Note: the PDK is modified. The flow below ran on IHP SG13G2 with a modified .lib file, in which the cells' delays, pin capacitances and power were randomly rescaled. The results are therefore not those of the original IHP SG13G2. The other PDK files (.lef, .gds, wire RC) are unchanged.

===== src/rtl/bitwise_op_pkg.sv =====
// Shared types for the bitwise-operator responder: opcode set, FIFO occupancy
// states and the per-entry tag carried alongside each result.
package bitwise_op_pkg;

  typedef enum logic [2:0] {
    OP_AND  = 3'd0,
    OP_OR   = 3'd1,
    OP_NOT  = 3'd2,
    OP_NAND = 3'd3,
    OP_NOR  = 3'd4,
    OP_XOR  = 3'd5,
    OP_XNOR = 3'd6,
    OP_ILL  = 3'd7
  } op_e;

  typedef enum logic [1:0] {
    OCC_EMPTY,
    OCC_PART,
    OCC_FULL
  } occ_e;

  // Result width is a module parameter, so the package carries only the
  // width-independent part of an entry; the top wraps it with the result.
  typedef struct packed {
    op_e  op;
    logic err;
  } entry_tag_t;

  function automatic logic is_illegal(input logic [2:0] op);
    return op == OP_ILL;
  endfunction

endpackage


===== src/rtl/bitwise_op_fifo.sv =====
// DEPTH-entry synchronous FIFO with count/full/empty status. Occupancy is
// tracked by the count register; the EMPTY/PART/FULL state is decoded from it.
module bitwise_op_fifo
  import bitwise_op_pkg::*;
#(
  parameter int unsigned DATA_W = 8,
  parameter int unsigned DEPTH  = 2
) (
  input  logic                         clk,
  input  logic                         rst_n,
  input  logic                         push,
  input  logic [DATA_W-1:0]            wdata,
  input  logic                         pop,
  output logic [DATA_W-1:0]            rdata,
  output logic [$clog2(DEPTH+1)-1:0]   count,
  output logic                         full,
  output logic                         empty
);

  localparam int unsigned PTR_W = $clog2(DEPTH);
  localparam int unsigned CNT_W = $clog2(DEPTH + 1);

  logic [DATA_W-1:0] mem [DEPTH];
  logic [PTR_W-1:0]  wr_ptr;
  logic [PTR_W-1:0]  rd_ptr;
  logic [CNT_W-1:0]  count_next;
  occ_e              occ;
  logic              do_push;
  logic              do_pop;

  // Decode occupancy state from the count register.
  always_comb begin
    occ = OCC_PART;
    if (count == '0)
      occ = OCC_EMPTY;
    else if (count == CNT_W'(DEPTH))
      occ = OCC_FULL;
  end

  // Qualify push/pop by occupancy and compute the next count.
  always_comb begin
    do_push    = 1'b0;
    do_pop     = 1'b0;
    count_next = count;
    case (occ)
      OCC_EMPTY: do_push = push;
      OCC_PART: begin
        do_push = push;
        do_pop  = pop;
      end
      OCC_FULL:  do_pop = pop;
      default:   ;
    endcase
    case ({do_push, do_pop})
      2'b10:   count_next = count + 1'b1;
      2'b01:   count_next = count - 1'b1;
      default: count_next = count;
    endcase
  end

  // Count and pointer registers; pointers wrap naturally since DEPTH is 2^n.
  always_ff @(posedge clk or negedge rst_n) begin
    if (!rst_n) begin
      count  <= '0;
      wr_ptr <= '0;
      rd_ptr <= '0;
    end else begin
      count <= count_next;
      if (do_push) wr_ptr <= wr_ptr + 1'b1;
      if (do_pop)  rd_ptr <= rd_ptr + 1'b1;
    end
  end

  // Storage is cleared on reset so the head reads as zero until written.
  always_ff @(posedge clk or negedge rst_n) begin
    if (!rst_n) begin
      for (int unsigned i = 0; i < DEPTH; i++) mem[i] <= '0;
    end else if (do_push) begin
      mem[wr_ptr] <= wdata;
    end
  end

  assign rdata = mem[rd_ptr];
  assign full  = (occ == OCC_FULL);
  assign empty = (occ == OCC_EMPTY);

endmodule


===== src/rtl/bitwise_op_resp.sv =====
// Responder execution unit: computes a bitwise operation on each accepted
// request and returns results in order through a small FIFO. Also keeps an
// accepted-transaction counter and a sticky illegal-opcode flag.
module bitwise_op_resp
  import bitwise_op_pkg::*;
#(
  parameter int unsigned WIDTH = 3,
  parameter int unsigned DEPTH = 2,
  parameter int unsigned CNT_W = 16
) (
  input  logic             clk,
  input  logic             rst_n,
  input  logic             in_valid,
  output logic             in_ready,
  input  logic [2:0]       in_op,
  input  logic [WIDTH-1:0] in_a,
  input  logic [WIDTH-1:0] in_b,
  output logic             out_valid,
  input  logic             out_ready,
  output logic [WIDTH-1:0] out_result,
  output logic [2:0]       out_op,
  output logic             out_err,
  output logic             err_sticky,
  output logic [CNT_W-1:0] txn_count
);

  localparam int unsigned FCNT_W = $clog2(DEPTH + 1);

  typedef struct packed {
    entry_tag_t       tag;
    logic [WIDTH-1:0] result;
  } entry_t;

  entry_t            wr_entry;
  entry_t            rd_entry;
  logic [FCNT_W-1:0] fifo_count;
  logic              fifo_full;
  logic              fifo_empty;
  logic              accept;
  logic              pop;

  // Per-bit result for the request on the input bus; 4-state values pass through.
  always_comb begin
    wr_entry         = '0;
    wr_entry.tag.op  = op_e'(in_op);
    wr_entry.tag.err = is_illegal(in_op);
    case (in_op)
      OP_AND:  wr_entry.result = in_a & in_b;
      OP_OR:   wr_entry.result = in_a | in_b;
      OP_NOT:  wr_entry.result = ~in_a;
      OP_NAND: wr_entry.result = ~(in_a & in_b);
      OP_NOR:  wr_entry.result = ~(in_a | in_b);
      OP_XOR:  wr_entry.result = in_a ^ in_b;
      OP_XNOR: wr_entry.result = ~(in_a ^ in_b);
      default: wr_entry.result = '0;
    endcase
  end

  assign in_ready  = !fifo_full;
  assign out_valid = (fifo_count != '0);
  assign accept    = in_valid && in_ready;
  assign pop       = out_ready && !fifo_empty;

  bitwise_op_fifo #(
    .DATA_W ($bits(entry_t)),
    .DEPTH  (DEPTH)
  ) u_fifo (
    .clk   (clk),
    .rst_n (rst_n),
    .push  (accept),
    .wdata (wr_entry),
    .pop   (pop),
    .rdata (rd_entry),
    .count (fifo_count),
    .full  (fifo_full),
    .empty (fifo_empty)
  );

  assign out_result = rd_entry.result;
  assign out_op     = rd_entry.tag.op;
  assign out_err    = rd_entry.tag.err;

  // Transaction counter (wrapping) and sticky illegal-opcode flag.
  always_ff @(posedge clk or negedge rst_n) begin
    if (!rst_n) begin
      txn_count  <= '0;
      err_sticky <= 1'b0;
    end else if (accept) begin
      txn_count <= txn_count + 1'b1;
      if (wr_entry.tag.err) err_sticky <= 1'b1;
    end
  end

endmodule


===== config.mk =====
export PLATFORM = ihp-sg13g2
export DESIGN_NAME = bitwise_op_resp
export DESIGN_NICKNAME = d
export VERILOG_FILES = /design/src/rtl/bitwise_op_pkg.sv /design/src/rtl/bitwise_op_fifo.sv /design/src/rtl/bitwise_op_resp.sv
export SDC_FILE = /design/constraint.sdc
export NUM_CORES = 1
export LEC_CHECK = 0
export BUFFER_PORTS_ARGS = -buffer_cell sg13g2_buf_2
export CORE_MARGIN = 30
export CORE_UTILIZATION = 45
export DETAILED_ROUTE_END_ITERATION = 7
export LIB_FILES = /design/modified/sg13g2_stdcell_typ_1p20V_25C.lib
export PLACE_DENSITY = 0.77
export SLEW_MARGIN = 20
export SYNTH_ARGS = -nofsm -noshare
export SYNTH_HDL_FRONTEND = slang
export SYNTH_SLANG_ARGS = --single-unit

===== constraint.sdc =====
create_clock -name clk -period 4.4 [get_ports clk]
set_clock_uncertainty 0.05 [all_clocks]
set_input_delay 0.88 -clock clk [delete_from_list [all_inputs] [get_ports clk]]
set_output_delay 0.88 -clock clk [all_outputs]
set_load 0.02 [all_outputs]

===== ihp-sg13g2_excerpts/config.mk =====
# Excerpt of ihp-sg13g2/config.mk
# The design's config.mk overrides what is set with ?=.
export DONT_USE_CELLS += \
sg13g2_lgcp_1 \
sg13g2_sighold \
sg13g2_slgcp_1 \
sg13g2_dfrbp_2
export MIN_ROUTING_LAYER    ?= Metal2
export MAX_ROUTING_LAYER    ?= Metal5

===== ihp-sg13g2_excerpts/tech.lef =====
# Excerpt of ihp-sg13g2/lef/sg13g2_tech.lef
LAYER Metal1
  TYPE ROUTING ;
  DIRECTION HORIZONTAL ;
  PITCH 0.42 ;
  WIDTH 0.16 ;
END Metal1
LAYER Metal2
  TYPE ROUTING ;
  DIRECTION VERTICAL ;
  PITCH 0.48 ;
  WIDTH 0.20 ;
END Metal2
LAYER Metal3
  TYPE ROUTING ;
  DIRECTION HORIZONTAL ;
  PITCH 0.42 ;
  WIDTH 0.20 ;
END Metal3
LAYER Metal4
  TYPE ROUTING ;
  DIRECTION VERTICAL ;
  PITCH 0.48 ;
  WIDTH 0.20 ;
END Metal4
LAYER Metal5
  TYPE ROUTING ;
  DIRECTION HORIZONTAL ;
  PITCH 0.42 ;
  WIDTH 0.20 ;
END Metal5
# Excerpt of ihp-sg13g2/lef/sg13g2_stdcell.lef
SITE CoreSite
  CLASS CORE ;
  SIZE 0.48 BY 3.78 ;
END CoreSite

===== ihp-sg13g2_excerpts/setRC.tcl =====
# Excerpt of ihp-sg13g2/setRC.tcl
# kohm/um and pF/um, for estimates until the routed wires are extracted.
set_layer_rc -layer Metal2 -resistance 2.53519E-03 -capacitance 1.69121E-04
set_layer_rc -layer Metal3 -resistance 1.54329E-03 -capacitance 1.82832E-04
set_layer_rc -layer Metal4 -resistance 6.31424E-04 -capacitance 1.66454E-04
set_layer_rc -layer Metal5 -resistance 6.84051E-04 -capacitance 8.57431E-05
set_wire_rc -signal -resistance 2.07259E-03 -capacitance 1.73072E-04
set_wire_rc -clock -resistance 2.48603E-03 -capacitance 1.44812E-04

===== ihp-sg13g2_excerpts/modified/cells.lib =====
/* modified .lib (not the original values) */
/* An excerpt, not the whole library; the values are the modified ones that the flow read. Cells:
   for some kinds of gate, the type with the most total area after synthesis of run 1. Some cells of
   the worst setup path after layout of run 1 are included. Delay tables are given for some arcs of
   that path, cut to the rows and columns near its slews and loads. The other tables are samples,
   cut to their first index points. Other cells, attributes and tables are omitted. */
/* /design/modified/sg13g2_stdcell_typ_1p20V_25C.lib (modified) */
library (sg13g2_stdcell_typ_1p20V_25C) {
  delay_model : table_lookup;
  capacitive_load_unit (1,pf);
  leakage_power_unit : "1pW";
  time_unit : "1ns";
  voltage_unit : "1V";
  nom_voltage : 1.2;
  power_lut_template (POWER_7x7ds1) {
    variable_1 : input_transition_time;
    variable_2 : total_output_net_capacitance;
  }
  lu_table_template (TIMING_DELAY_7x7ds1) {
    variable_1 : input_net_transition;
    variable_2 : total_output_net_capacitance;
  }
  power_lut_template (passive_POWER_7x1ds1) {
    variable_1 : input_transition_time;
  }
  cell (sg13g2_a221oi_1) {
    area : 14.5152;
    cell_leakage_power : 176.799;
    pin (Y) {
      direction : "output";
      function : "!((A1*A2)+(B1*B2)+C1)";
      timing () {
        related_pin : "A1";
        timing_sense : negative_unate;
        timing_type : combinational;
        cell_rise (TIMING_DELAY_7x7ds1) {
          index_1 ("0.0186, 0.0966");
          index_2 ("0.001, 0.0234");
          values ( \
            "0.115333, 0.331938", \
            "0.145948, 0.364824" \
          );
        }
      }
    }
    pin (A1) {
      direction : "input";
      capacitance : 0.00299622;
      rise_capacitance : 0.00297066;
      fall_capacitance : 0.00302177;
    }
    pin (A2) {
      direction : "input";
      capacitance : 0.00303249;
      rise_capacitance : 0.00308127;
      fall_capacitance : 0.00298373;
    }
    pin (B1) {
      direction : "input";
      capacitance : 0.00295378;
      rise_capacitance : 0.00294537;
      fall_capacitance : 0.00296218;
    }
    pin (B2) {
      direction : "input";
      capacitance : 0.0030508;
      rise_capacitance : 0.0031161;
      fall_capacitance : 0.0029855;
    }
    pin (C1) {
      direction : "input";
      capacitance : 0.00288446;
      rise_capacitance : 0.0029627;
      fall_capacitance : 0.00280621;
    }
  }
  cell (sg13g2_and2_1) {
    area : 9.072;
    cell_leakage_power : 202.287;
    pin (X) {
      direction : "output";
      function : "(A*B)";
      timing () {
        related_pin : "A";
        timing_sense : positive_unate;
        timing_type : combinational;
        cell_rise (TIMING_DELAY_7x7ds1) {
          index_1 ("0.0186, 0.0966");
          index_2 ("0.001, 0.0234");
          values ( \
            "0.0755791, 0.153993", \
            "0.112275, 0.191799" \
          );
        }
      }
    }
    pin (A) {
      direction : "input";
      capacitance : 0.00272054;
      rise_capacitance : 0.00272248;
      fall_capacitance : 0.00271859;
    }
    pin (B) {
      direction : "input";
      capacitance : 0.00271365;
      rise_capacitance : 0.00277077;
      fall_capacitance : 0.00265653;
    }
  }
  cell (sg13g2_buf_2) {
    area : 9.072;
    pin (X) {
      direction : "output";
      function : "A";
      timing () {
        related_pin : "A";
        timing_sense : positive_unate;
        timing_type : combinational;
        cell_fall (TIMING_DELAY_7x7ds1) {
          index_1 ("0.0186, 0.0966");
          index_2 ("0.001, 0.0468");
          values ( \
            "0.093403, 0.187529", \
            "0.148913, 0.245028" \
          );
        }
      }
    }
    pin (A) {
      direction : "input";
      capacitance : 0.00214779;
      rise_capacitance : 0.00218366;
      fall_capacitance : 0.00211193;
    }
  }
  cell (sg13g2_buf_8) {
    area : 23.5872;
    cell_leakage_power : 1329.96;
    pin (X) {
      direction : "output";
      function : "A";
    }
    pin (A) {
      direction : "input";
      capacitance : 0.00702394;
      rise_capacitance : 0.00714126;
      fall_capacitance : 0.00690663;
    }
  }
  cell (sg13g2_dfrbpq_1) {
    area : 48.9888;
    cell_leakage_power : 760.669;
    pin (Q) {
      direction : "output";
      function : "IQ";
      timing () {
        related_pin : "CLK";
        timing_sense : non_unate;
        timing_type : rising_edge;
        cell_rise (TIMING_DELAY_7x7ds1) {
          index_1 ("0.0186, 0.0966");
          index_2 ("0.001, 0.0234, 0.039");
          values ( \
            "0.151623, 0.214909, 0.256926", \
            "0.188067, 0.251911, 0.29404" \
          );
        }
      }
    }
    pin (CLK) {
      direction : "input";
      capacitance : 0.00213265;
      rise_capacitance : 0.0022864;
      fall_capacitance : 0.00195328;
      internal_power () {
        rise_power (passive_POWER_7x1ds1) {
          index_1 ("0.0186, 0.0966");
          values ( \
            "0.00762229, 0.00735574" \
          );
        }
      }
    }
    pin (D) {
      direction : "input";
      capacitance : 0.00109311;
      rise_capacitance : 0.00108534;
      fall_capacitance : 0.00110088;
    }
    pin (RESET_B) {
      direction : "input";
      capacitance : 0.00391673;
      rise_capacitance : 0.00392437;
      fall_capacitance : 0.00391035;
    }
    ff (IQ,IQN) {
      clear : "RESET_B'";
      clocked_on : "CLK";
      next_state : "D";
    }
  }
  cell (sg13g2_inv_1) {
    area : 5.4432;
    cell_leakage_power : 117.816;
    pin (Y) {
      direction : "output";
      function : "!(A)";
      timing () {
        related_pin : "A";
        timing_sense : negative_unate;
        timing_type : combinational;
        cell_fall (TIMING_DELAY_7x7ds1) {
          index_1 ("0.0966, 0.174, 0.3294");
          index_2 ("0.001, 0.0234");
          values ( \
            "0.0333347, 0.098994", \
            "0.0423417, 0.127592", \
            "0.0537332, 0.170386" \
          );
        }
      }
    }
    pin (A) {
      direction : "input";
      capacitance : 0.00212191;
      rise_capacitance : 0.00216021;
      fall_capacitance : 0.00208363;
    }
  }
  cell (sg13g2_mux2_1) {
    area : 18.144;
    cell_leakage_power : 386.752;
    pin (X) {
      direction : "output";
      function : "(!S*A0)+(S*A1)";
      timing () {
        related_pin : "A0";
        timing_sense : positive_unate;
        timing_type : combinational;
        cell_rise (TIMING_DELAY_7x7ds1) {
          index_1 ("0.0186, 0.0966, 0.174");
          index_2 ("0.001, 0.0234");
          values ( \
            "0.0645429, 0.122237", \
            "0.0935559, 0.151521", \
            "0.113299, 0.171994" \
          );
        }
      }
      internal_power () {
        related_pin : "S";
        rise_power (POWER_7x7ds1) {
          index_1 ("0.0186, 0.0966, 0.174");
          index_2 ("0.001, 0.0234, 0.039");
          values ( \
            "0.00789679, 0.00822791, 0.00825184", \
            "0.00781732, 0.00813166, 0.00818246", \
            "0.00779018, 0.00804292, 0.00809651" \
          );
        }
      }
    }
    pin (A0) {
      direction : "input";
      capacitance : 0.00244688;
      rise_capacitance : 0.00248425;
      fall_capacitance : 0.00240951;
    }
    pin (A1) {
      direction : "input";
      capacitance : 0.00253846;
      rise_capacitance : 0.00257567;
      fall_capacitance : 0.00250124;
    }
    pin (S) {
      direction : "input";
      capacitance : 0.00444427;
      rise_capacitance : 0.004485;
      fall_capacitance : 0.00440355;
    }
  }
  cell (sg13g2_nand2_1) {
    area : 7.2576;
    cell_leakage_power : 93.4324;
    pin (Y) {
      direction : "output";
      function : "!(A*B)";
      timing () {
        related_pin : "A";
        timing_sense : negative_unate;
        timing_type : combinational;
        cell_rise (TIMING_DELAY_7x7ds1) {
          index_1 ("0.0186, 0.0966, 0.174");
          index_2 ("0.001, 0.0234, 0.039");
          values ( \
            "0.031578, 0.120736, 0.180833", \
            "0.0607508, 0.180023, 0.242264", \
            "0.0753092, 0.226998, 0.296673" \
          );
        }
      }
    }
    pin (A) {
      direction : "input";
      capacitance : 0.00314566;
      rise_capacitance : 0.00319113;
      fall_capacitance : 0.0031002;
    }
    pin (B) {
      direction : "input";
      capacitance : 0.00324615;
      rise_capacitance : 0.00337467;
      fall_capacitance : 0.00311762;
    }
  }
  cell (sg13g2_nor2b_1) {
    area : 9.072;
    cell_leakage_power : 200.597;
    pin (Y) {
      direction : "output";
      function : "!(A+!B_N)";
      timing () {
        related_pin : "B_N";
        timing_sense : positive_unate;
        timing_type : combinational;
        cell_rise (TIMING_DELAY_7x7ds1) {
          index_1 ("0.0186, 0.0966, 0.174");
          index_2 ("0.0234, 0.039, 0.0648");
          values ( \
            "0.188975, 0.272484, 0.410467", \
            "0.220396, 0.304162, 0.442284", \
            "0.240615, 0.324351, 0.462573" \
          );
        }
      }
    }
    pin (A) {
      direction : "input";
      capacitance : 0.00298195;
      rise_capacitance : 0.00305733;
      fall_capacitance : 0.00290657;
    }
    pin (B_N) {
      direction : "input";
      capacitance : 0.00231125;
      rise_capacitance : 0.00234205;
      fall_capacitance : 0.00228045;
    }
  }
  cell (sg13g2_o21ai_1) {
    area : 9.072;
    cell_leakage_power : 178.562;
    pin (Y) {
      direction : "output";
      function : "!((A1+A2)*B1)";
      timing () {
        related_pin : "A1";
        timing_sense : negative_unate;
        timing_type : combinational;
        cell_rise (TIMING_DELAY_7x7ds1) {
          index_1 ("0.0186, 0.0966, 0.174");
          index_2 ("0.001, 0.0234");
          values ( \
            "0.0915729, 0.306369", \
            "0.130627, 0.350764", \
            "0.156021, 0.388758" \
          );
        }
      }
    }
    pin (A1) {
      direction : "input";
      capacitance : 0.00337155;
      rise_capacitance : 0.00346418;
      fall_capacitance : 0.00327892;
    }
    pin (A2) {
      direction : "input";
      capacitance : 0.0033406;
      rise_capacitance : 0.00352754;
      fall_capacitance : 0.00315366;
    }
    pin (B1) {
      direction : "input";
      capacitance : 0.00320963;
      rise_capacitance : 0.00329962;
      fall_capacitance : 0.00311964;
    }
  }
  cell (sg13g2_or2_1) {
    area : 9.072;
    cell_leakage_power : 133.278;
    pin (X) {
      direction : "output";
      function : "(A+B)";
      timing () {
        related_pin : "A";
        timing_sense : positive_unate;
        timing_type : combinational;
        cell_rise (TIMING_DELAY_7x7ds1) {
          index_1 ("0.0186, 0.0966, 0.174");
          index_2 ("0.001, 0.0234");
          values ( \
            "0.0839864, 0.182288", \
            "0.13936, 0.238442", \
            "0.175071, 0.275447" \
          );
        }
      }
    }
    pin (A) {
      direction : "input";
      capacitance : 0.00261688;
      rise_capacitance : 0.00260686;
      fall_capacitance : 0.00262688;
    }
    pin (B) {
      direction : "input";
      capacitance : 0.00243495;
      rise_capacitance : 0.0024899;
      fall_capacitance : 0.00237999;
    }
  }
  cell (sg13g2_xnor2_1) {
    area : 14.5152;
    cell_leakage_power : 381.743;
    pin (Y) {
      direction : "output";
      function : "!(A^B)";
      timing () {
        related_pin : "A";
        timing_sense : non_unate;
        timing_type : combinational;
        cell_rise (TIMING_DELAY_7x7ds1) {
          index_1 ("0.0186, 0.0966");
          index_2 ("0.001, 0.0234, 0.039");
          values ( \
            "0.0777864, 0.266573, 0.395176", \
            "0.117171, 0.312574, 0.441697" \
          );
        }
      }
      internal_power () {
        related_pin : "B";
        rise_power (POWER_7x7ds1) {
          index_1 ("0.0186, 0.0966");
          index_2 ("0.001, 0.0234");
          values ( \
            "0.0047728, 0.00475296", \
            "0.00457048, 0.00466507" \
          );
        }
      }
    }
    pin (A) {
      direction : "input";
      capacitance : 0.00421634;
      rise_capacitance : 0.00424124;
      fall_capacitance : 0.00419145;
    }
    pin (B) {
      direction : "input";
      capacitance : 0.00381623;
      rise_capacitance : 0.00383221;
      fall_capacitance : 0.00380026;
    }
  }
}

(results with the modified .lib)
Use of the excerpt's cells after synthesis of run 1.
Instances and area: dfrbpq_1 (number 35, total area 1714.6 um^2); xnor2_1 (number 16, total area 232.2 um^2); mux2_1 (number 11, total area 199.6 um^2); o21ai_1 (number 17, total area 154.2 um^2); nand2_1 (number 21, total area 152.4 um^2); a221oi_1 (number 6, total area 87.1 um^2); nor2b_1 (number 5, total area 45.4 um^2); inv_1 (number 7, total area 38.1 um^2); and2_1 (number 4, total area 36.3 um^2); or2_1 (number 4, total area 36.3 um^2); buf_8 (number 1, total area 23.6 um^2); buf_2 (number 2, total area 18.1 um^2); types not in the excerpt (12) (number 35, total area 381.0 um^2); all cells (number 164, total area 3119.0 um^2).

Cell delays on the worst setup path of the routed design of run 1. With extracted wires. A load is pins plus wire; the timer also models wire resistance, so a delay can differ from the table's value at that load.

Path kind: register to output. Clock arrival at the launching flip-flop: 0.3283 ns.

Arcs: dfrbpq_1 (arc CLK to Q, transitions rise to rise, wire delay to the input 0.0000 ns, input transition 0.0548 ns, fanout 5, load 0.0182 pF, cell delay 0.2171 ns); nor2b_1 (arc B_N to Y, transitions rise to rise, wire delay to the input 0.0001 ns, input transition 0.0790 ns, fanout 5, load 0.0284 pF, cell delay 0.2399 ns); inv_1 (arc A to Y, transitions rise to fall, wire delay to the input 0.0001 ns, input transition 0.2282 ns, fanout 5, load 0.0184 pF, cell delay 0.1208 ns); buf_2 (arc A to X, transitions fall to fall, wire delay to the input 0.0000 ns, input transition 0.0944 ns, fanout 1, load 0.0236 pF, cell delay 0.1944 ns).

Arrival time: 1.1011 ns. Required time: 3.4700 ns. Path slack: 2.3689 ns.

(results with the modified .lib)
==> results of run 1 <==
[worst min path at each step]
stage	start	endpoint	slack [ns]	cells after the start
floorplan	u_fifo.mem[11]	u_fifo.mem[11]	0.22	1
global placement	err_sticky	err_sticky	0.22	2
detailed placement	err_sticky	err_sticky	0.23	2
CTS	u_fifo.mem[11]	u_fifo.mem[11]	0.25	1
global route	u_fifo.mem[11]	u_fifo.mem[11]	0.26	1
finish	err_sticky	err_sticky	0.24	2
[synthesized netlist by cell type]
| cell type | count |
|---|---|
| dfrbpq_1 | 35 |
| nand2_1 | 21 |
| o21ai_1 | 17 |
| xnor2_1 | 16 |
| mux2_1 | 11 |
| inv_1 | 7 |
| nand3_1 | 7 |
| a221oi_1 | 6 |
| nand4_1 | 5 |
| nor2b_1 | 5 |
| and2_1 | 4 |
| or2_1 | 4 |
| xor2_1 | 4 |
| a21oi_1 | 3 |
| buf_1 | 3 |
| nand2b_1 | 3 |
| and3_1 | 2 |
| buf_2 | 2 |
| nor2_1 | 2 |
| nor3_1 | 2 |
| nor4_2 | 2 |
| and4_1 | 1 |
| buf_8 | 1 |
| nand3b_1 | 1 |
[stage by stage]
step | util (%) | std cells
finish | 55.56 | 219
global route | 55.56 | 219
CTS | 55.56 | 219
detailed placement | 52.88 | 205
global placement | 52.88 | 205
floorplan | - | 164
[per-layer routing]
layer,up-vias,wire [µm],global-route usage (%)
Metal1,703,-,-
Metal2,500,2915,8.823
Metal5,-,0,0
Metal3,8,2415,5.971
Metal4,0,18,0
[report_power, final]
part	internal, mW	total [mW]	switching [mW]
combinational	0.0940	0.219	0.125
clock	0.0764	0.133	0.0565
sequential	0.391	0.447	0.0562
total	0.562	0.799	0.237
[flip-flops by register name (all words and copies together) (netlist names)]
name,flops
u_fifo.wr_ptr,1
u_fifo.mem,14
u_fifo.count,2
err_sticky,1
u_fifo.rd_ptr,1
txn_count,16
[worst max-delay path, stage by stage (launching register included)]
cell and delay [ns]:
dfrbpq_1 0.22, nor2b_1 0.24, inv_1 0.12, buf_2 0.19
[area by class of cell]
type | count | area share, %
Sequential cell | 35 | 47.09
Inverter | 7 | 1.046
Timing Repair Buffer | 47 | 11.26
Clock buffer | 14 | 4.833
Multi-Input combinational cell | 116 | 35.77
[kinds of logic after synthesis]
| kind of cell | count (synthesis) | synth area share, % |
|---|---|---|
| xor gates and xnor gates | 20 | 9.308 |
| muxes | 11 | 6.399 |
| and+or+nand+nor | 59 | 17.45 |
| AOI/OAI and AO/OA | 26 | 8.610 |
| buffers and inverters | 13 | 3.258 |
| DFF | 35 | 54.97 |
==> flow_metrics.tcl, run 1 <==
set metrics [dict create \
    io_pins 39 \
    r2r_start "txn_count[0]" \
    reg2reg_depth 4 \
    seq_area_mm2 0.001715 \
    area_growth_pct 16.75 \
    outcome "finished clean" \
    power_mw 0.7993 \
    grt_pass1_vias 1291 \
    post-route-min-period_ns 2.031 \
    yosysTopAreaCell "dfrbpq_1" \
    synth-seq-cells 35 \
    clk_pin_slew_ns 0.06 \
    report.final.slew_viol_count 0 \
    clock_latency_ns 0.33 \
    htreeDepth 3 \
    timing.hold.ws_ns 0.2383 \
    totalWireLength_um 5349 \
    drtIter0Drc 72 \
    yosys-top-cells-area "dfrbpq_1 55%, xnor2_1 7.4%, mux2_1 6.4%" \
    required_ns 3.47 \
    endpoint "in_ready" \
    ant_nets 0 \
    crit_path_start "u_fifo.count[1]" \
    finalHoldViolations 0 \
    crit_type "reg2out" \
    place_ws_ns 2.142 \
    cts_tree "built" \
    design_area_mm2 0.003642 \
    grt_pass1_wl_um 8136 \
    slew_headroom_pct 84.03 \
    layout_common_cells "43 x buf_2, 35 x dfrbpq_1, 21 x nand2_1" \
    wl_per_cell_um 24.42 \
    startpoint_type "flip-flop" \
    cts_setup_buffers 0 \
    nFillCells 371 \
    synth_area_mm2 0.003119 \
    tap_cells 0 \
    numCtsBuffers 9 \
    leakage_nw 320.0 \
    r2r_end "txn_count[12]" \
    grt_use_total_pct 3.623 \
    clock_path_buffers 2 \
    syn-num-nets 177 \
    yosysTopAreaCellShare_pct 54.97 \
    r2r_slack_ns 2.88 \
    dieHeight_um 143.3 \
    holdBufCountCts 0 \
    clock-sinks 35 \
    io_buffers 38 \
    drc_errors 0 \
    drt-pass1-iter-count 4 \
    p_per_area_mw_per_mm2 219.5 \
    vias_per_cell 5.530 \
    drv_cap 0 \
    cts_root_buf "buf_4" \
    grt-ovfl-total 0 \
    setup_viol 0 \
    dp_hpwl_um 4427 \
    multiInputGateArea_mm2 0.001303 \
    num_antenna_cells 0 \
    min_path_type "reg2reg" \
    syn_area_per_cell_um2 19.02 \
    rsz0062_at_grt "no" \
    layout_commonest_cell "buf_2" \
    antenna_found_initial 0 \
    die_width_um 143.3 \
    vias 1211 \
    drive_above_1_share_pct 24.66 \
    dieArea_mm2 0.02052 \
    postCtsResizedCells 0 \
    setup-tns-final_ns 0 \
    setup.worst_path.end_class "output port" \
    syn_inst 164 \
    worstMarginPinSlew_ns 0.4004 \
    core_area_mm2 0.006554 \
    drv_fanout 0 \
    fmax_mhz 492.3 \
    cp_max_fo 5 \
    synth.distinct_cells 24 \
    grt_max_degree 9 \
    layout.nets 229 \
    place_area_mm2 0.003466 \
    vdd.ir_drop.worst_mv 1.761 \
    place.gp.congestion 0.5076 \
    start_util_pct 47.59 \
    arrival_ns 1.10 \
    fin_ws_ns 2.369 \
    fin_crit_sh_pct 46.16 \
    fp-row-count 21 \
    synth_warnings 1 \
    synth_sequential_area_ratio_pct 54.97 \
]
Note: power is estimated with default switching activity, not from simulation.
==> inputs of run 2 (changes only) <==
==> constraint.sdc (replaced) <==
create_clock -name clk -period 2 [get_ports clk]
set_clock_uncertainty 0.05 [all_clocks]
set_input_delay 0.4 -clock clk [delete_from_list [all_inputs] [get_ports clk]]
set_output_delay 0.4 -clock clk [all_outputs]
set_load 0.02 [all_outputs]
(results with the modified .lib)
==> flow_metrics.tcl, run 2 (synthesized netlist as in run 1, its figures left out) <==
set metrics [dict create \
    cp_max_fo 5 \
    fin_crit_sh_pct 79.05 \
    drive_above_1_share_pct 24.55 \
    place.gp.congestion 0.5064 \
    io_pins 39 \
    drt-pass1-iter-count 4 \
    layout.nets 230 \
    crit_type "reg2out" \
    setup.worst_path.end_class "output port" \
    place_area_mm2 0.003473 \
    drt-metal2-wl_um 3026 \
    num_antenna_cells 0 \
    clock-sinks 35 \
    setup_viol 0 \
    postCtsResizedCells 0 \
    drc_errors 0 \
    timing.hold.ws_ns 0.2437 \
    drv_fanout 0 \
    vias 1278 \
    design_area_mm2 0.003649 \
    grt-ovfl-total 0 \
    core_area_mm2 0.006554 \
    dieArea_mm2 0.02052 \
    drtIter0Drc 121 \
    die_width_um 143.3 \
    reg2reg_depth 4 \
    fp-row-count 21 \
    largest_reg_flops 16 \
    antenna_found_initial 0 \
    ant_nets 0 \
    worstMarginPinSlew_ns 0.3203 \
    startpoint_type "flip-flop" \
    slew_headroom_pct 87.23 \
    area_growth_pct 16.99 \
    totalWireLength_um 5632 \
    wl_metal3_um 2581 \
    rsz0062_at_grt "no" \
    dieHeight_um 143.3 \
    vdd.ir_drop.worst_mv 4.325 \
    required_ns 1.55 \
    finalHoldViolations 0 \
    wl_metal4_um 24 \
    leakage_nw 324.0 \
    p_per_area_mw_per_mm2 487.4 \
    reg.largest.list "txn_count: 16 flops, u_fifo.mem: 14 flops, u_fifo.count: 2 flops" \
    vias_per_cell 5.809 \
    start_util_pct 47.59 \
    setup-tns-final_ns 0 \
    cts_setup_buffers 0 \
    report.final.slew_viol_count 0 \
    wl_per_cell_um 25.60 \
    grt_pass1_wl_um 8647 \
    htreeDepth 3 \
    top_register "txn_count" \
    grt_pass1_vias 1370 \
    post-route-min-period_ns 1.581 \
    cts_root_buf "buf_4" \
    clk_pin_slew_ns 0.06 \
    cts_tree "built" \
    arrival_ns 1.13 \
    clock_path_buffers 2 \
    grt_max_degree 9 \
    dp_hpwl_um 4403 \
    numCtsBuffers 9 \
    layout_common_cells "43 x buf_2, 35 x dfrbpq_1, 21 x nand2_1" \
    io_buffers 38 \
    clock_latency_ns 0.35 \
    layout_commonest_cell "buf_2" \
    drv_cap 0 \
    fmax_mhz 632.5 \
    tap_cells 0 \
    outcome "finished clean" \
    min_path_type "reg2reg" \
    grt_use_total_pct 3.860 \
    whs_path_depth 2 \
    holdBufCountCts 0 \
]
[run 2: cell types whose count changed in the layout (fill, tap and decap cells not counted)]
cell / before / now
buf_1: 9 / 10
[run 2: final timing paths]
check	endpoint	slack, ns	start
worst max-delay path	in_ready	0.42	u_fifo.count[1]
worst min-delay path	err_sticky	0.24	err_sticky
worst max register to register	txn_count[15]	0.52	txn_count[0]
worst min register to register	err_sticky	0.24	err_sticky
max in group asynchronous	u_fifo.mem[6]	1.21	rst_n
min in group asynchronous	u_fifo.rd_ptr	0.28	rst_n
[run 2: power breakdown]
part	switching, mW	internal, mW	total, mW
clock network	0.137	0.168	0.306
registers	0.122	0.860	0.982
logic	0.282	0.209	0.491
total	0.541	1.24	1.78
[run 2: layout make-up]
class,count,area [µm²]
inverters,7,38.10
flip-flops and latches,35,1715
clock buffers,14,176.0
repair buffers,48,417.3
fillers,358,2905
multi-input cells,116,1303
[run 2: stage by stage]
step | utilization (%) | worst slack [ns] | total power [mW] | std cells
4_1_cts | 55.68 | 0.3800 | 1.809 | 220
5_1_grt | 55.68 | 0.3008 | 1.898 | 220
3_3_place_gp | 52.99 | 0.3244 | 1.491 | 206
6_report | 55.68 | 0.4191 | 1.778 | 220
3_5_place_dp | 52.99 | 0.2827 | 1.501 | 206
2_1_floorplan | - | 0.4200 | 1.287 | 164
[run 2: worst max-delay path, cell delays in order, from the launching register on]
cell and delay (ns):
dfrbpq_1 0.23, nor2b_1 0.23, inv_1 0.13, buf_2 0.20
[run 2: metal layers]
| layer | vias to the layer above | share of wire [%] | GRT usage [%] |
|---|---|---|---|
| Metal4 | 0 | 0.43 | 0 |
| Metal2 | 565 | 54 | 9.386 |
| Metal1 | 707 | - | - |
| Metal3 | 6 | 46 | 6.375 |
| Metal5 | - | 0 | 0 |
==> inputs of run 3 (changes only) <==
--- a/config.mk
+++ b/config.mk
@@ -10,7 +10,7 @@
 export CORE_UTILIZATION = 45
 export DETAILED_ROUTE_END_ITERATION = 7
 export LIB_FILES = /design/modified/sg13g2_stdcell_typ_1p20V_25C.lib
-export PLACE_DENSITY = 0.77
+export PLACE_DENSITY = 0.79
 export SLEW_MARGIN = 20
 export SYNTH_ARGS = -nofsm -noshare
 export SYNTH_HDL_FRONTEND = slang
==> constraint.sdc (replaced) <==
create_clock -name clk -period 1.3 [get_ports clk]
set_clock_uncertainty 0.05 [all_clocks]
set_input_delay 0.26 -clock clk [delete_from_list [all_inputs] [get_ports clk]]
set_output_delay 0.26 -clock clk [all_outputs]
set_load 0.02 [all_outputs]
(results with the modified .lib)
==> flow_metrics.tcl, run 3 (synthesized netlist as in run 1, its figures left out) <==
set metrics [dict create \
    outcome "finished clean" \
    io_buffers 38 \
    arrival_ns 1.47 \
    clk_pin_slew_ns 0.06 \
    grt_use_total_pct 3.969 \
    fp-row-count 21 \
    tap_cells 0 \
    worstMarginPinSlew_ns 0.2635 \
    cp_max_fo 6 \
    dp_cells 219 \
    report.final.slew_viol_count 0 \
    place_area_mm2 0.003573 \
    vdd.ir_drop.worst_mv 6.052 \
    drc_errors 0 \
    cp_cell_sequence "nand4_1 -> buf_2 -> nor4_2 -> nand4_1 -> xnor2_1" \
    largest_reg_flops 16 \
    layout_common_cells "42 x buf_2, 32 x dfrbpq_1, 21 x nand2_1" \
    place.gp.congestion 0.5191 \
    top_register "txn_count" \
    numCtsBuffers 9 \
    fin_cells 237 \
    io_pins 39 \
    wl_metal4_um 80 \
    cts_tree "built" \
    clock-sinks 35 \
    wl_metal3_um 2659 \
    dieArea_mm2 0.02052 \
    cp_slowest_stage_delay_ns 0.21 \
    clock_latency_ns 0.35 \
    dp_hpwl_um 4444 \
    startpoint_type "flip-flop" \
    vias_per_cell 5.646 \
    clock_path_buffers 2 \
    reg2reg_depth 5 \
    setup_viol 0 \
    start_util_pct 47.59 \
    layout.nets 247 \
    htreeDepth 3 \
    design_area_mm2 0.003917 \
    drt-pass1-iter-count 4 \
    p_per_area_mw_per_mm2 750.4 \
    num_antenna_cells 0 \
    path_common_cell "nand4_1" \
    grt_max_degree 9 \
    core_area_mm2 0.006554 \
    drive_above_1_share_pct 27.85 \
    slowest_stage "nand4_1" \
    totalWireLength_um 5782 \
    wl_per_cell_um 24.40 \
    min_path_type "in2async" \
    reg.largest.list "txn_count: 16 flops, u_fifo.mem: 14 flops, u_fifo.count: 2 flops" \
    ant_nets 0 \
    post-route-min-period_ns 1.291 \
    dieHeight_um 143.3 \
    die_width_um 143.3 \
    area_growth_pct 25.60 \
    drt-metal2-wl_um 3042 \
    antenna_found_initial 0 \
    setup.worst_path.end_class "flip-flop" \
    fmax_mhz 774.6 \
    finalHoldViolations 0 \
    drv_fanout 0 \
    layout_commonest_cell "buf_2" \
    vias 1338 \
    drtIter0Drc 54 \
    leakage_nw 311.3 \
    required_ns 1.48 \
    rsz0062_at_grt "yes" \
    fin_crit_sh_pct 99.31 \
    grt_pass1_wl_um 8740 \
    grt_pass1_vias 1387 \
    crit_type "reg2reg" \
    grt-ovfl-total 0 \
    slew_headroom_pct 89.49 \
    cts_root_buf "buf_4" \
    drv_cap 0 \
]
[run 3: final timing paths]
check | start | to | slack (ns)
setup / recovery | txn_count[4] | txn_count[12] | 0.009
hold reg to reg | u_fifo.mem[11] | u_fifo.mem[11] | 0.25
max in group asynchronous | rst_n | u_fifo.mem[5] | 0.69
setup reg to reg | txn_count[4] | txn_count[12] | 0.009
min in group clk | out_ready | u_fifo.count[1] | 0.13
hold / removal | rst_n | txn_count[1] | 0.13
[run 3: report_power, final]
group	switching (mW)	internal, mW
clock	0.211	0.259
sequential	0.150	1.33
combinational	0.514	0.478
total	0.876	2.06
[run 3: per-layer routing]
metal	up-vias	part of all wire [%]	track usage (%)
Metal3	13	46	6.481
Metal5	-	0	0
Metal2	585	53	9.746
Metal4	0	1.4	0
Metal1	740	-	-
[run 3: critical path, delay by kind of cell (launching register included)]
kind                   cells  cell delay [ns]
XOR/XNOR                   1             0.19
buffers and inverters      1             0.19
AND/OR/NAND/NOR            3             0.56
flip-flops                 1             0.19
[run 3: final cells by class]
class                   count  area, µm²
fillers                   336       2636
flip-flops and latches     35       1720
multi-input cells         116       1306
repair buffers             65      676.8
clock buffers              14      176.0
inverters                   7      38.10
[run 3: repair_timing]
item / 4_1_cts / 5_1_grt
setup buffers: 3 / 2
gates cloned: 0 / 0
setup endpoints to repair: 10 / 11
hold buffers: 0 / 0
resized for setup: 10 / 8
pin swaps: 1 / 2
[run 3: per-stage QoR]
stage	setup slack (ns)	TNS [ns]	hold slack [ns]	power, mW	util, %
3_3_place_gp	-0.1445	-1.042	0.2157	2.318	54.51
3_5_place_dp	-0.1467	-1.621	0.2311	2.339	54.51
2_1_floorplan	-0.07768	-0.2014	0.2206	1.982	-
6_report	0.008929	0	0.1314	2.940	59.77
5_1_grt	-0.07586	-0.2701	0.09559	3.128	59.77
4_1_cts	-0.008868	-0.008868	0.1137	2.877	58.50
